<file path="config.mk">
export PLATFORM = ihp-sg13g2
export DESIGN_NAME = gridworld_agent_stepper_flat
export DESIGN_NICKNAME = d
export VERILOG_FILES = /design/src/rtl/gridworld_agent_stepper_if.sv /design/src/rtl/gridworld_agent_stepper.sv /design/src/flat_wrapper.sv
export SDC_FILE = /design/constraint.sdc
export NUM_CORES = 1
export LEC_CHECK = 0
export BUFFER_PORTS_ARGS = -buffer_cell sg13g2_buf_2
export CAP_MARGIN = 20
export CORE_ASPECT_RATIO = 0.9
export CORE_MARGIN = 20
export CORE_UTILIZATION = 40
export DETAILED_ROUTE_END_ITERATION = 10
export PLACE_DENSITY = 0.7
export REMOVE_ABC_BUFFERS = 1
export SETUP_SLACK_MARGIN = 0.2
export SYNTH_ARGS = -nofsm -noshare
export SYNTH_HDL_FRONTEND = slang
export SYNTH_SLANG_ARGS = --single-unit
</file>
<file path="constraint.sdc">
create_clock -name clk -period 3.5 [get_ports clk]
set_input_delay 0.35 -clock clk [delete_from_list [all_inputs] [get_ports clk]]
set_output_delay 0.35 -clock clk [all_outputs]
set_load 0.02 [all_outputs]
</file>
<file path="src/rtl/gridworld_agent_stepper_if.sv">
// Agent-stepper bundle: Q-table read port, core handshake and episode status.
// Latency: n/a (signal bundle only).
// Backpressure: core_start/core_done handshake; the stepper stalls until core_done.
interface gridworld_agent_stepper_if;
    logic               episode_start;
    logic [4:0]         q_rd_row;
    logic [4:0]         q_rd_col;
    logic [1:0]         q_rd_action;
    logic signed [15:0] q_rd_data;
    logic               core_start;
    logic [4:0]         s_row;
    logic [4:0]         s_col;
    logic [4:0]         s_prime_row;
    logic [4:0]         s_prime_col;
    logic [1:0]         action;
    logic [15:0]        reward;
    logic               core_done;
    logic               busy;
    logic               episode_done;
    logic               reached_goal;
    logic [7:0]         step_count;
    logic [15:0]        lfsr_state;

    // Stepper side
    modport master (
        input  episode_start, q_rd_data, core_done,
        output q_rd_row, q_rd_col, q_rd_action, core_start,
               s_row, s_col, s_prime_row, s_prime_col, action, reward,
               busy, episode_done, reached_goal, step_count, lfsr_state
    );

    // Environment side (Q-table memory, q_learning_core, episode control)
    modport slave (
        output episode_start, q_rd_data, core_done,
        input  q_rd_row, q_rd_col, q_rd_action, core_start,
               s_row, s_col, s_prime_row, s_prime_col, action, reward,
               busy, episode_done, reached_goal, step_count, lfsr_state
    );
endinterface

</file>
<file path="src/rtl/gridworld_agent_stepper.sv">
// Gridworld agent stepper: reads 4 Q-values, picks an epsilon-greedy action, issues one core step.
// Latency: 6 cycles from step start (READQ entry, inclusive) to the core_start pulse.
// Backpressure: holds in WAIT with outputs frozen until core_done; no timeout.
module gridworld_agent_stepper #(
    parameter int          GRID_ROWS   = 8,
    parameter int          GRID_COLS   = 8,
    parameter int          START_ROW   = 0,
    parameter int          START_COL   = 0,
    parameter int          GOAL_ROW    = 7,
    parameter int          GOAL_COL    = 7,
    parameter int          REWARD_STEP = -4096,
    parameter int          REWARD_WALL = -20480,
    parameter int          REWARD_GOAL = 40960,
    parameter int          EPS_THRESH  = 26,
    parameter int          MAX_STEPS   = 64,
    parameter logic [15:0] LFSR_SEED   = 16'hACE1
) (
    input  logic                        clk,
    input  logic                        rst,
    gridworld_agent_stepper_if.master   bus
);
    typedef enum logic [2:0] {IDLE, READQ, SELECT, ISSUE, WAIT, ADVANCE, FINISH} state_t;

    localparam logic [4:0]  START_R = 5'(START_ROW);
    localparam logic [4:0]  START_C = 5'(START_COL);
    localparam logic [4:0]  GOAL_R  = 5'(GOAL_ROW);
    localparam logic [4:0]  GOAL_C  = 5'(GOAL_COL);
    localparam logic [4:0]  ROW_MAX = 5'(GRID_ROWS - 1);
    localparam logic [4:0]  COL_MAX = 5'(GRID_COLS - 1);
    // The goal reward exceeds the Q4.12 range; its low 16 bits are forwarded as-is.
    localparam logic [15:0] R_STEP  = 16'(REWARD_STEP);
    localparam logic [15:0] R_WALL  = 16'(REWARD_WALL);
    localparam logic [15:0] R_GOAL  = 16'(REWARD_GOAL);
    localparam logic [8:0]  EPS_T   = 9'(EPS_THRESH);
    localparam logic [7:0]  MAX_T   = 8'(MAX_STEPS);

    state_t             state, state_nxt;
    logic [1:0]         rd_idx;
    logic signed [15:0] q_cap [3];
    logic signed [15:0] q_all [4];
    logic [4:0]         s_row_q, s_col_q, sp_row_q, sp_col_q;
    logic [1:0]         action_q;
    logic [15:0]        reward_q;
    logic [7:0]         step_q, step_inc;
    logic               goal_q, at_goal;
    logic [15:0]        lfsr_q, lfsr_nxt;
    logic [1:0]         best, act_sel;
    logic               explore, hit_wall;
    logic [4:0]         nxt_row, nxt_col;
    logic [15:0]        rew_sel;

    assign lfsr_nxt = {lfsr_q[14:0], lfsr_q[15] ^ lfsr_q[13] ^ lfsr_q[12] ^ lfsr_q[10]};
    assign step_inc = step_q + 8'd1;
    assign at_goal  = (sp_row_q == GOAL_R) && (sp_col_q == GOAL_C);

    // Epsilon-greedy choice; Q[3] is still on the read bus during SELECT
    always_comb begin
        q_all[0] = q_cap[0];
        q_all[1] = q_cap[1];
        q_all[2] = q_cap[2];
        q_all[3] = bus.q_rd_data;
        best = 2'd0;
        for (int i = 1; i < 4; i++) begin
            if (q_all[i] > q_all[best]) best = 2'(i);
        end
        explore = ({1'b0, lfsr_nxt[7:0]} < EPS_T);
        act_sel = explore ? lfsr_nxt[9:8] : best;
    end

    // Next cell and reward for the chosen action; walls win over the goal
    always_comb begin
        nxt_row  = s_row_q;
        nxt_col  = s_col_q;
        hit_wall = 1'b0;
        case (act_sel)
            2'd0:    if (s_row_q == 5'd0)    hit_wall = 1'b1; else nxt_row = s_row_q - 5'd1;
            2'd1:    if (s_row_q == ROW_MAX) hit_wall = 1'b1; else nxt_row = s_row_q + 5'd1;
            2'd2:    if (s_col_q == 5'd0)    hit_wall = 1'b1; else nxt_col = s_col_q - 5'd1;
            default: if (s_col_q == COL_MAX) hit_wall = 1'b1; else nxt_col = s_col_q + 5'd1;
        endcase
        if (hit_wall)                                  rew_sel = R_WALL;
        else if (nxt_row == GOAL_R && nxt_col == GOAL_C) rew_sel = R_GOAL;
        else                                           rew_sel = R_STEP;
    end

    // State register
    always_ff @(posedge clk or posedge rst) begin
        if (rst) state <= IDLE;
        else     state <= state_nxt;
    end

    // Next-state logic
    always_comb begin
        state_nxt = state;
        case (state)
            IDLE:    if (bus.episode_start) state_nxt = READQ;
            READQ:   if (rd_idx == 2'd3)    state_nxt = SELECT;
            SELECT:  state_nxt = ISSUE;
            ISSUE:   state_nxt = WAIT;
            WAIT:    if (bus.core_done)     state_nxt = ADVANCE;
            ADVANCE: state_nxt = (at_goal || step_inc == MAX_T) ? FINISH : READQ;
            FINISH:  state_nxt = IDLE;
            default: state_nxt = IDLE;
        endcase
    end

    // State-decoded outputs
    always_comb begin
        bus.core_start   = (state == ISSUE);
        bus.busy         = (state != IDLE);
        bus.episode_done = (state == FINISH);
        bus.q_rd_row     = (state == READQ) ? s_row_q : 5'd0;
        bus.q_rd_col     = (state == READQ) ? s_col_q : 5'd0;
        bus.q_rd_action  = (state == READQ) ? rd_idx  : 2'd0;
    end

    // Episode datapath: Q capture, step selection, position and counters
    always_ff @(posedge clk or posedge rst) begin
        if (rst) begin
            rd_idx   <= 2'd0;
            for (int i = 0; i < 3; i++) q_cap[i] <= '0;
            s_row_q  <= START_R;
            s_col_q  <= START_C;
            sp_row_q <= 5'd0;
            sp_col_q <= 5'd0;
            action_q <= 2'd0;
            reward_q <= 16'd0;
            step_q   <= 8'd0;
            goal_q   <= 1'b0;
            lfsr_q   <= LFSR_SEED;
        end else begin
            case (state)
                IDLE: begin
                    if (bus.episode_start) begin
                        s_row_q <= START_R;
                        s_col_q <= START_C;
                        step_q  <= 8'd0;
                        goal_q  <= 1'b0;
                    end
                end
                READQ: begin
                    rd_idx <= rd_idx + 2'd1;
                    if (rd_idx != 2'd0) q_cap[rd_idx - 2'd1] <= bus.q_rd_data;
                end
                SELECT: begin
                    lfsr_q   <= lfsr_nxt;
                    action_q <= act_sel;
                    sp_row_q <= nxt_row;
                    sp_col_q <= nxt_col;
                    reward_q <= rew_sel;
                end
                ADVANCE: begin
                    s_row_q <= sp_row_q;
                    s_col_q <= sp_col_q;
                    step_q  <= step_inc;
                    goal_q  <= at_goal;
                end
                default: ;
            endcase
        end
    end

    assign bus.s_row        = s_row_q;
    assign bus.s_col        = s_col_q;
    assign bus.s_prime_row  = sp_row_q;
    assign bus.s_prime_col  = sp_col_q;
    assign bus.action       = action_q;
    assign bus.reward       = reward_q;
    assign bus.reached_goal = goal_q;
    assign bus.step_count   = step_q;
    assign bus.lfsr_state   = lfsr_q;
endmodule

</file>
<file path="src/flat_wrapper.sv">
// flat-port wrapper written by rule: the top's interface ports become plain ports
module gridworld_agent_stepper_flat 
#(
    parameter int          GRID_ROWS   = 8,
    parameter int          GRID_COLS   = 8,
    parameter int          START_ROW   = 0,
    parameter int          START_COL   = 0,
    parameter int          GOAL_ROW    = 7,
    parameter int          GOAL_COL    = 7,
    parameter int          REWARD_STEP = -4096,
    parameter int          REWARD_WALL = -20480,
    parameter int          REWARD_GOAL = 40960,
    parameter int          EPS_THRESH  = 26,
    parameter int          MAX_STEPS   = 64,
    parameter logic [15:0] LFSR_SEED   = 16'hACE1
)
  (clk, rst, bus_episode_start, bus_q_rd_data, bus_core_done, bus_q_rd_row, bus_q_rd_col, bus_q_rd_action, bus_core_start, bus_s_row, bus_s_col, bus_s_prime_row, bus_s_prime_col, bus_action, bus_reward, bus_busy, bus_episode_done, bus_reached_goal, bus_step_count, bus_lfsr_state);
  gridworld_agent_stepper_if bus_i ();
  input  logic clk;
  input  logic rst;
  input wire logic [$bits(bus_i.episode_start)-1:0] bus_episode_start;
  input wire logic [$bits(bus_i.q_rd_data)-1:0] bus_q_rd_data;
  input wire logic [$bits(bus_i.core_done)-1:0] bus_core_done;
  output wire logic [$bits(bus_i.q_rd_row)-1:0] bus_q_rd_row;
  output wire logic [$bits(bus_i.q_rd_col)-1:0] bus_q_rd_col;
  output wire logic [$bits(bus_i.q_rd_action)-1:0] bus_q_rd_action;
  output wire logic [$bits(bus_i.core_start)-1:0] bus_core_start;
  output wire logic [$bits(bus_i.s_row)-1:0] bus_s_row;
  output wire logic [$bits(bus_i.s_col)-1:0] bus_s_col;
  output wire logic [$bits(bus_i.s_prime_row)-1:0] bus_s_prime_row;
  output wire logic [$bits(bus_i.s_prime_col)-1:0] bus_s_prime_col;
  output wire logic [$bits(bus_i.action)-1:0] bus_action;
  output wire logic [$bits(bus_i.reward)-1:0] bus_reward;
  output wire logic [$bits(bus_i.busy)-1:0] bus_busy;
  output wire logic [$bits(bus_i.episode_done)-1:0] bus_episode_done;
  output wire logic [$bits(bus_i.reached_goal)-1:0] bus_reached_goal;
  output wire logic [$bits(bus_i.step_count)-1:0] bus_step_count;
  output wire logic [$bits(bus_i.lfsr_state)-1:0] bus_lfsr_state;
  assign bus_i.episode_start = bus_episode_start;
  assign bus_i.q_rd_data = bus_q_rd_data;
  assign bus_i.core_done = bus_core_done;
  assign bus_q_rd_row = bus_i.q_rd_row;
  assign bus_q_rd_col = bus_i.q_rd_col;
  assign bus_q_rd_action = bus_i.q_rd_action;
  assign bus_core_start = bus_i.core_start;
  assign bus_s_row = bus_i.s_row;
  assign bus_s_col = bus_i.s_col;
  assign bus_s_prime_row = bus_i.s_prime_row;
  assign bus_s_prime_col = bus_i.s_prime_col;
  assign bus_action = bus_i.action;
  assign bus_reward = bus_i.reward;
  assign bus_busy = bus_i.busy;
  assign bus_episode_done = bus_i.episode_done;
  assign bus_reached_goal = bus_i.reached_goal;
  assign bus_step_count = bus_i.step_count;
  assign bus_lfsr_state = bus_i.lfsr_state;
  gridworld_agent_stepper #(.GRID_ROWS(GRID_ROWS), .GRID_COLS(GRID_COLS), .START_ROW(START_ROW), .START_COL(START_COL), .GOAL_ROW(GOAL_ROW), .GOAL_COL(GOAL_COL), .REWARD_STEP(REWARD_STEP), .REWARD_WALL(REWARD_WALL), .REWARD_GOAL(REWARD_GOAL), .EPS_THRESH(EPS_THRESH), .MAX_STEPS(MAX_STEPS), .LFSR_SEED(LFSR_SEED)) u_core (.clk(clk), .rst(rst), .bus(bus_i));
endmodule
</file>
== Word-level counts from Yosys, hierarchy flattened ==
Cells that the tools add are included.

* Flip-flop bits (word level): 116
* Logic and storage cells: 110

* Add/sub/neg operators: 7
* $lt $le $gt $ge: 8
* Equal/unequal tests: 19
* Multiplexer cells: 41
* Bitwise logic cells: 6
* Reduce and logical (&&, ||, !) cells: 15

{| class="wikitable"
|+ Operators by type and width
! kind !! number
|-
| 16-bit 2-to-1 mux || 6
|-
| 16-bit binary-select mux with 2-bit select || 2
|-
| 48-bit bitwise mux || 1
|-
| 16-bit greater-than comparator || 3
|-
| 5-bit one-hot mux with 2 select lines || 4
|-
| 5-bit 2-to-1 mux || 7
|-
| 16-bit demux with 2-bit select || 1
|-
| 5-bit by 3-bit equality test with 1-bit output, second input constant || 6
|-
| 3-bit one-hot mux with 6 select lines || 1
|-
| 8-bit one-hot mux with 2 select lines || 1
|-
| 15-bit 2-to-1 mux || 1
|-
| 3-bit 2-to-1 mux || 4
|-
| 5-bit by 1-bit adder with 5-bit output, second input constant || 2
|-
| 5-bit logical NOT || 2
|-
| 5-bit by 1-bit subtractor with 5-bit output, second input constant || 2
|-
| 3-bit equality test, second input constant || 3
|-
| 3-bit >= comparator, second input constant || 3
|-
| 8-bit by 1-bit adder with 8-bit output, second input constant || 1
|-
| 8-bit by 7-bit equality test with 1-bit output, second input constant || 1
|-
| 8-bit by 5-bit less-than comparator with 1-bit output, second input constant || 1
|-
| 2-bit 2-to-1 mux || 4
|-
| 8-bit 2-to-1 mux || 1
|-
| 3-bit by 2-bit equality test with 1-bit output, second input constant || 2
|-
| 1-bit 2-to-1 mux || 6
|-
| other kinds (22) || 31
|}

== Longest topological paths before layout ==
Gate-level depths: netlist (run 1).

* Depth in word-level cells: 22
* Mapped depth: 28
* Gate-level depth less buffers: 20

== Least setup slack after synthesis (run 1) ==
No wires, ideal clock.

* Path kind: register -> register
* Start: reg u_core.q_cap (netlist bit u_core.q_all[44])
* End: reg u_core.reward_q[14] (netlist: u_core.bus.reward[14])
* Setup time: 0.139 ns
* Arrival: 3.233 ns
* Required time: 3.361 ns
* Slack: 0.128 ns
* Stages on the path, launching flop included: 27
* Clock period less this slack: 3.372 ns
* Cells stage by stage: dfrbpq_1 buf_8 xnor2_1 nand4_1 nor4_2 nand2_2 o21ai_1 nand2_1 buf_4 mux2_1 buf_2 a22oi_1 nor4_2 nand3_1 buf_8 and4_1 nor4_2 and4_1 nand3b_1 a221oi_1 buf_4 buf_8 mux2_1 o21ai_1 nand3_1 nor4_2 a221oi_1

* Longest elaborated chain between the ends: 22
* Elaborated cells between the ends (all ways): 27
* Those cells by class: order compare (3); eq/ne (4); mux (15); bitwise (2); reduce/logical (3)

{| class="wikitable"
|+ Ends and longest elaborated chain
! what !! line !! source
|-
| start, declared || gridworld_agent_stepper.sv:39 || <nowiki>logic signed [15:0] q_cap [3];</nowiki>
|-
| start signal, assigned by index || gridworld_agent_stepper.sv:143 || <nowiki>if (rd_idx != 2'd0) q_cap[rd_idx - 2'd1] <= bus.q_rd_data;</nowiki>
|-
| 16-bit greater-than comparator || gridworld_agent_stepper.sv:64 || <nowiki>if (q_all[i] > q_all[best]) best = 2'(i);</nowiki>
|-
| 1-bit 2-to-1 mux || gridworld_agent_stepper.sv:64 ||
|-
| 1-bit inverter with 3-bit output (implied by the code) || gridworld_agent_stepper.sv:64 ||
|-
| 16-bit binary-select mux with 2-bit select || gridworld_agent_stepper.sv:64 ||
|-
| 16-bit 2-to-1 mux (implied by the code) (2 in series) || gridworld_agent_stepper.sv:64 ||
|-
| 16-bit greater-than comparator || gridworld_agent_stepper.sv:64 ||
|-
| 2-bit 2-to-1 mux || gridworld_agent_stepper.sv:64 ||
|-
| 2-bit inverter with 3-bit output (implied by the code) || gridworld_agent_stepper.sv:64 ||
|-
| (+5 left out) || n/a ||
|-
| 2-bit 2-to-1 mux * || gridworld_agent_stepper.sv:67 || <nowiki>act_sel = explore ? lfsr_nxt[9:8] : best;</nowiki>
|-
| 2-bit by 1-bit equality test with 1-bit output / 2-bit logical NOT (equally long branches) || gridworld_agent_stepper.sv:75 || <nowiki>case (act_sel)</nowiki>
|-
| 2-bit OR reduction (no source line) || n/a ||
|-
| 5-bit one-hot mux with 2 select lines || gridworld_agent_stepper.sv:75 ||
|-
| 5-bit by 3-bit equality test with 1-bit output || gridworld_agent_stepper.sv:82 || <nowiki>else if (nxt_row == GOAL_R && nxt_col == GOAL_C) rew_sel = R_GOAL;</nowiki>
|-
| 1-bit logical AND || gridworld_agent_stepper.sv:82 ||
|-
| 15-bit 2-to-1 mux || gridworld_agent_stepper.sv:82 ||
|-
| 16-bit 2-to-1 mux * || gridworld_agent_stepper.sv:81 || <nowiki>if (hit_wall) rew_sel = R_WALL;</nowiki>
|-
| end signal, assigned || gridworld_agent_stepper.sv:150 || <nowiki>reward_q <= rew_sel;</nowiki>
|-
| end, declared || gridworld_agent_stepper.sv:43 || <nowiki>logic [15:0] reward_q;</nowiki>
|}

Mark *: on every way between the ends. The rest lies on a longest branch, timed or not. The select of a mux whose other input is x is not followed.
A chain may end at the register's enable or synchronous reset.

== Worst setup path in the final report (run 1) ==
* Start: reg u_core.q_cap (netlist bit u_core.q_all[55])
* End: reg u_core.reward_q[14] (netlist: u_core.bus.reward[14])

The elaborated chain is that of the path after synthesis.

==> results by group, run 1 <==
Route
  – Antenna Nets Post-Route: 0
  – Metal3 WL: 15200 µm
  – DRC: 0
  – Via Count: 7863
  – WL/cell: 25.9 µm
  – Routed vias/inst: 6.23
  – Metal4 WL post-DR: 1300 µm
  – First drt pass iteration count: 4
  – Post-Route WL: 32700 µm
  – WL Metal2: 16200 µm
  – Drt first-iter violations: 455

Floorplan
  – Number of core rows: 46
  – Core Footprint: 34200 µm²
  – Die width: 237 µm
  – Initial core utilization: 40.8%
  – # IOs: 98
  – Die ar.: 51500 µm²
  – Die Ht: 217 µm
  – Well Taps: 0

Logic synthesis
  – Post-synthesis compound-gate area fraction: 16.2%
  – XOR/XNOR share of the synthesized area: 3.12%
  – Largest family of logic cells by synthesized area: simple AND/OR/NAND/NOR gates
  – Register bit count reported by yosys: 103
  – Simple-gate share of the synthesized area: 27.2%
  – Average cell area after synthesis: 13.8 µm²
  – Unique masters post-synth: 38
  – Mux contribution to synthesized area: 6.24%
  – Post-Syn Area: 14000 µm²
  – Warnings, synthesis: 1
  – Seq/Total Area, Yosys: 36.1%
  – Synth Instances: 1010

Layout
  – Share of layout cells above drive strength 1: 14.9%
  – Number of filler cells placed in the layout: 2070
  – Diodes inserted: 0
  – Nets: 1276
  – Util after Layout: 48.9%
  – Commonest non-fill, non-tap cells in the layout: buf_1 (205), o21ai_1 (114), buf_2 (113)
  – Layout area overhead: 19.8%
  – Most common cell after layout, fill and taps aside: buf_1

Min path
  – Hold Path Sink: u_core.q_all[34]$_DFFE_PP0P_
  – Worst hold path cell count: 3
  – Hold_sp: bus_q_rd_data[2]
  – Worst hold-check path type: in2reg

CTS
  – CTS Root Cell: buf_8
  – CTS Hold Buffers Added: 0
  – CTS tree: done
  – CTS Buf Count: 17
  – Reg clk slew, reported paths: 30 ps
  – CTS H-tree depth: 4
  – Worst-skew pair later-pin latency: 310 ps
  – # clock sinks: 103
  – Clock Path Buffers: 2

Timing
  – WHS: 226 ps
  – Slew headroom: 74.9%
  – Worst-margin pin slew: 629 ps
  – Fmax: 0.255 GHz
  – Final Cycle Share: 112%
  – RSZ-0062 raised after global routing: yes
  – Max-slew violations: 0
  – Max Clock Skew: 7.21 ps
  – Setup ws final: -419 ps
  – Max-fanout violation count: 1
  – Fin crit period: 3920 ps
  – Final Hold Fails: 0
  – Endpoints failing setup: 12

Critical path
  – CP Capture Type: flip-flop
  – Crit Path Class: reg2reg
  – Length in cells of the worst reg-to-reg path: 34
  – CP required: 3660 ps
  – CP dominant cell by count: buf_1
  – Reg2reg start: u_core.q_all[55]$_DFFE_PP0P_
  – Crit path launch type: flip-flop
  – Worst reg2reg path endpoint: u_core.bus.reward[14]$_DFFE_PP0P_
  – CP peak stage delay: 230 ps
  – Setup slack, reg-to-reg: -420 ps
  – Worst EP arrival: 4080 ps
  – Slowest cell on crit path: nor4_2
  – Crit Path Max Fanout: 6

Placement
  – GP Congestion: 0.515
  – Post-DP HPWL: 25200 µm
  – Port-buffer cells: 85

Global routing
  – First-pass GRT wire length: 50800 µm
  – Congestion Overflow GR: 0
  – Largest net degree at the start of global routing: 17
  – Vias in the first global route: 7838
  – Global Route Usage Sum: 8.28%
  – Initial antenna violation count: 0

Run
  – Max Cap Violations: 0

Run status
  – Failing checks: fanout limit, setup timing
  – Status: finished with violations
## metrics by stage
stage               setup TNS, ps  cells  instance area (µm²)  setup slack [ps]
floorplan                  -21570    898                12900             -1770
global placement             -989   1189                15300              -215
detailed placement          -1510   1189                15300              -301
CTS                          -845   1252                16500              -215
global route                -5410   1263                16700              -629
finish                      -2780   1263                16700              -419
## worst max path at each step
stage	start	end
after floorplan	u_core.q_all[44]$_DFFE_PP0P_	u_core.bus.reward[14]$_DFFE_PP0P_
after global placement	u_core.q_all[44]$_DFFE_PP0P_	u_core.bus.reward[14]$_DFFE_PP0P_
after detailed placement	u_core.q_all[44]$_DFFE_PP0P_	u_core.bus.reward[14]$_DFFE_PP0P_
after CTS	u_core.q_all[56]$_DFFE_PP0P_	u_core.bus.reward[14]$_DFFE_PP0P_
after global routing	u_core.q_all[59]$_DFFE_PP0P_	u_core.bus.reward[14]$_DFFE_PP0P_
final	u_core.q_all[55]$_DFFE_PP0P_	u_core.bus.reward[14]$_DFFE_PP0P_
## synth_stat cells
cell type | count | area [µm²]
nor2_2 | 2 | 21.8
nand4_1 | 23 | 250
xnor2_1 | 25 | 363
a21oi_2 | 1 | 14.5
buf_8 | 13 | 307
nor3_1 | 13 | 118
xor2_1 | 5 | 72.6
or4_1 | 4 | 58.1
nor4_2 | 6 | 131
nand3b_1 | 8 | 102
buf_2 | 15 | 136
nand2_1 | 96 | 697
and2_1 | 35 | 318
a22oi_1 | 20 | 217
or3_1 | 2 | 25.4
nor3_2 | 1 | 16.3
inv_1 | 70 | 381
mux2_1 | 48 | 871
or2_1 | 9 | 81.6
nand3_1 | 64 | 581
and4_1 | 11 | 160
buf_1 | 90 | 653
buf_4 | 5 | 72.6
a21o_2 | 1 | 14.5
and3_1 | 7 | 88.9
nand2b_2 | 1 | 14.5
tielo | 1 | 7.26
and3_2 | 1 | 12.7
nor2_1 | 56 | 406
a21oi_1 | 34 | 308
nor2b_1 | 26 | 236
a21o_1 | 28 | 356
nor4_1 | 10 | 109
nand2_2 | 3 | 32.7
nand2b_1 | 37 | 336
o21ai_1 | 114 | 1030
a221oi_1 | 22 | 319
dfrbpq_1 | 103 | 5050
## per-layer routing
| metal | global-route usage (%) | share of wire [%] |
|---|---|---|
| Metal5 | 0 | 0 |
| Metal4 | 0.0499 | 4.0 |
| Metal3 | 14.2 | 46 |
| Metal2 | 19.3 | 50 |
## flip-flops by register name (all words and copies together), names as in the netlist
register and flops:
u_core.bus.reached_goal 1, u_core.bus.s_prime_col 5, u_core.rd_idx 2, u_core.bus.reward 3, u_core.state 3, u_core.bus.s_col 5
u_core.bus.s_prime_row 5, u_core.bus.s_row 5, u_core.bus.action 2, u_core.bus.lfsr_state 16, u_core.q_all 48, u_core.bus.step_count 8
## cell type report
| cell class | instances | area [µm²] | area share, % |
|---|---|---|---|
| Multi-Input combinational cell | 713 | 7440 | 44.4 |
| Sequential cell | 103 | 5060 | 30.2 |
| Timing Repair Buffer | 339 | 2980 | 17.8 |
| Clock buffer | 17 | 749 | 4.48 |
| Inverter | 70 | 381 | 2.28 |
| Tie cell | 12 | 87.1 | 0.520 |
| Clock inverter | 9 | 49.0 | 0.293 |
## worst max-delay path: cells and delay by family (launching register included)
kind | cells | cell delay, ps
xor gates and xnor gates | 1 | 120
buffers and inverters | 17 | 1360
DFF | 1 | 200
and+or+nand+nor | 9 | 1360
AOI/OAI and AO/OA | 7 | 760
## cells by family after synthesis
logic type,count (synthesis)
AO/OA/AOI/OAI,220
multiplexers,48
AND/OR/NAND/NOR,415
buffers and inverters,193
flip-flops,103
other,1
XOR/XNOR,30
## repair_timing
item / in CTS / in global routing
pin swaps: 44 / 50
setup endpoints to repair: 14 / 14
resized for setup: 36 / 31
setup buffers: 37 / 11
Power of run 1 is not shown: default switching activity piles up to over one toggle a cycle in this logic, so the estimate is an artifact.
==> run 2, diff against run 1 <==
Settings changed: RECOVER_POWER set to 25.
==> run 2 against run 1 <==
The run still ends with fanout limit, setup timing unresolved. Cell area fell by 0.25%. Die area did not move. Maximum frequency rose by 0.54%. Non-clock buffer count did not move. Critical path depth did not move. Critical path type unchanged. Critical endpoint unchanged.
==> results by group, run 2 (synthesized netlist as in run 1, its figures left out) <==
Run status
  – Status: finished with violations
  – Failing checks: fanout limit, setup timing

Timing
  – Worst-margin pin slew: 628 ps (-1.54 ps)
  – Fmax: 0.257 GHz (+0.54%)
  – Max-fanout violation count: 1 (unchanged)
  – WHS: 226 ps (-0.0160 ps)
  – Max-slew violations: 0 (unchanged)
  – RSZ-0062 raised after global routing: yes
  – Setup ws final: -397 ps (+21.2 ps)
  – Slew headroom: 75.0% (about the same)
  – Fin crit period: 3900 ps (-21.2 ps)
  – Endpoints failing setup: 12 (unchanged)
  – Final Cycle Share: 111% (-0.60 points)
  – Final Hold Fails: 0 (unchanged)
  – Max Clock Skew: 6.81 ps (-0.404 ps)

CTS
  – CTS tree: done
  – Clock Path Buffers: 2 (unchanged)
  – CTS Buf Count: 17 (unchanged)
  – CTS Hold Buffers Added: 0 (unchanged)
  – # clock sinks: 103 (unchanged)
  – Worst-skew pair later-pin latency: 300 ps (about the same)
  – CTS Root Cell: buf_8
  – Reg clk slew, reported paths: 30 ps (about the same)
  – CTS H-tree depth: 4 (unchanged)

Route
  – Post-Route WL: 32700 µm (about the same)
  – Via Count: 7884 (+0.27%)
  – Routed vias/inst: 6.24 (+0.27%)
  – DRC: 0 (unchanged)
  – First drt pass iteration count: 4 (unchanged)
  – Drt first-iter violations: 470 (+3.3%)
  – WL/cell: 25.9 µm (about the same)
  – Antenna Nets Post-Route: 0 (unchanged)

Floorplan
  – Well Taps: 0 (unchanged)
  – Initial core utilization: 40.8% (unchanged)
  – Core Footprint: 34200 µm² (unchanged)
  – Die width: 237 µm (unchanged)
  – Number of core rows: 46 (unchanged)
  – Die ar.: 51500 µm² (unchanged)
  – # IOs: 98 (unchanged)
  – Die Ht: 217 µm (unchanged)

Layout
  – Largest register FFs: 48 (unchanged)
  – Most common cell after layout, fill and taps aside: buf_1
  – Share of layout cells above drive strength 1: 13.1% (-1.8 points)
  – Post-route cell area: 16700 µm² (-0.25%)
  – Diodes inserted: 0 (unchanged)
  – Nets: 1276 (unchanged)
  – Layout area overhead: 19.6%
  – Commonest non-fill, non-tap cells in the layout: buf_1 (228), o21ai_1 (114), dfrbpq_1 (95)

Placement
  – Port-buffer cells: 85 (unchanged)
  – GP Congestion: 0.515 (unchanged)
  – Post-DP HPWL: 25200 µm (unchanged)
  – Area after DPL: 15300 µm² (unchanged)

Critical path
  – Crit Path Class: reg2reg
  – CP peak stage delay: 230 ps (about the same)
  – Slowest cell on crit path: nor4_2
  – CP Capture Type: flip-flop
  – CP dominant cell by count: buf_1
  – Worst EP arrival: 4060 ps (-20 ps)
  – Crit path launch type: flip-flop
  – CP required: 3660 ps (about the same)
  – Crit Path Max Fanout: 6 (unchanged)

Min path
  – Worst hold-check path type: in2reg

Global routing
  – Global Route Usage Sum: 8.28% (unchanged)
  – Largest net degree at the start of global routing: 17 (unchanged)
  – First-pass GRT wire length: 50800 µm (unchanged)
  – Congestion Overflow GR: 0 (unchanged)
  – Initial antenna violation count: 0 (unchanged)
  – Vias in the first global route: 7838 (unchanged)

Run
  – Max Cap Violations: 0 (unchanged)
## run 2: per-stage QoR
| stage | instances | TNS (ps) | setup WS, ps | util, % |
|---|---|---|---|---|
| 2_1_floorplan | 898 | -21570 | -1770 | - |
| 3_3_place_gp | 1189 | -989 | -215 | 44.6 |
| 3_5_place_dp | 1189 | -1510 | -301 | 44.6 |
| 4_1_cts | 1252 | -845 | -215 | 48.3 |
| 5_1_grt | 1263 | -5410 | -629 | 48.8 |
| 6_report | 1263 | -2490 | -397 | 48.8 |
## run 2: repair_timing
item	4_1_cts	5_1_grt
hold endpoints to repair	0	0
gates resized for setup	36	31
setup buffers	37	11
pin swaps	44	50
endpoints found under the setup margin	14	14
## run 2: layout make-up
type / count / area [µm²]
tie: 12 / 87.1
fill: 2081 / 17500
clock buffer: 17 / 749
timing repair buffer: 339 / 2930
multi-input combinational: 713 / 7440
clock inverter: 9 / 49.0
inverter: 70 / 381
sequential: 103 / 5060
## run 2: path summary, 6_finish.rpt
| check | startpoint | to | slack [ps] | cells past startpoint |
|---|---|---|---|---|
| setup / recovery | u_core.q_all[55]$_DFFE_PP0P_ | u_core.bus.reward[14]$_DFFE_PP0P_ | -400 | 34 |
| hold / removal | bus_q_rd_data[2] | u_core.q_all[34]$_DFFE_PP0P_ | 230 | 3 |
| setup reg to reg | u_core.q_all[55]$_DFFE_PP0P_ | u_core.bus.reward[14]$_DFFE_PP0P_ | -400 | 34 |
| hold reg to reg | u_core.bus.lfsr_state[11]$_DFFE_PP1P_ | u_core.bus.lfsr_state[12]$_DFFE_PP0P_ | 280 | 1 |
| max in group asynchronous | rst | u_core.bus.s_prime_row[1]$_DFFE_PP0P_ | 2260 | 5 |
| min in group asynchronous | rst | u_core.q_all[49]$_DFFE_PP0P_ | 480 | 2 |
## run 2: metal layers
metal / track usage [%] / wire length, µm
Metal5: 0 / 61
Metal4: 0.0499 / 1420
Metal3: 14.2 / 15200
Metal2: 19.3 / 16000
## run 2: worst max-delay path: cells and delay by family, from the launching register on
family,cells,cell delay [ps]
buffers and inverters,17,1350
AND/OR/NAND/NOR,9,1340
AO/OA/AOI/OAI,7,750
flip-flops,1,190
XOR/XNOR,1,110
Power of run 2 is left out for the same reason.
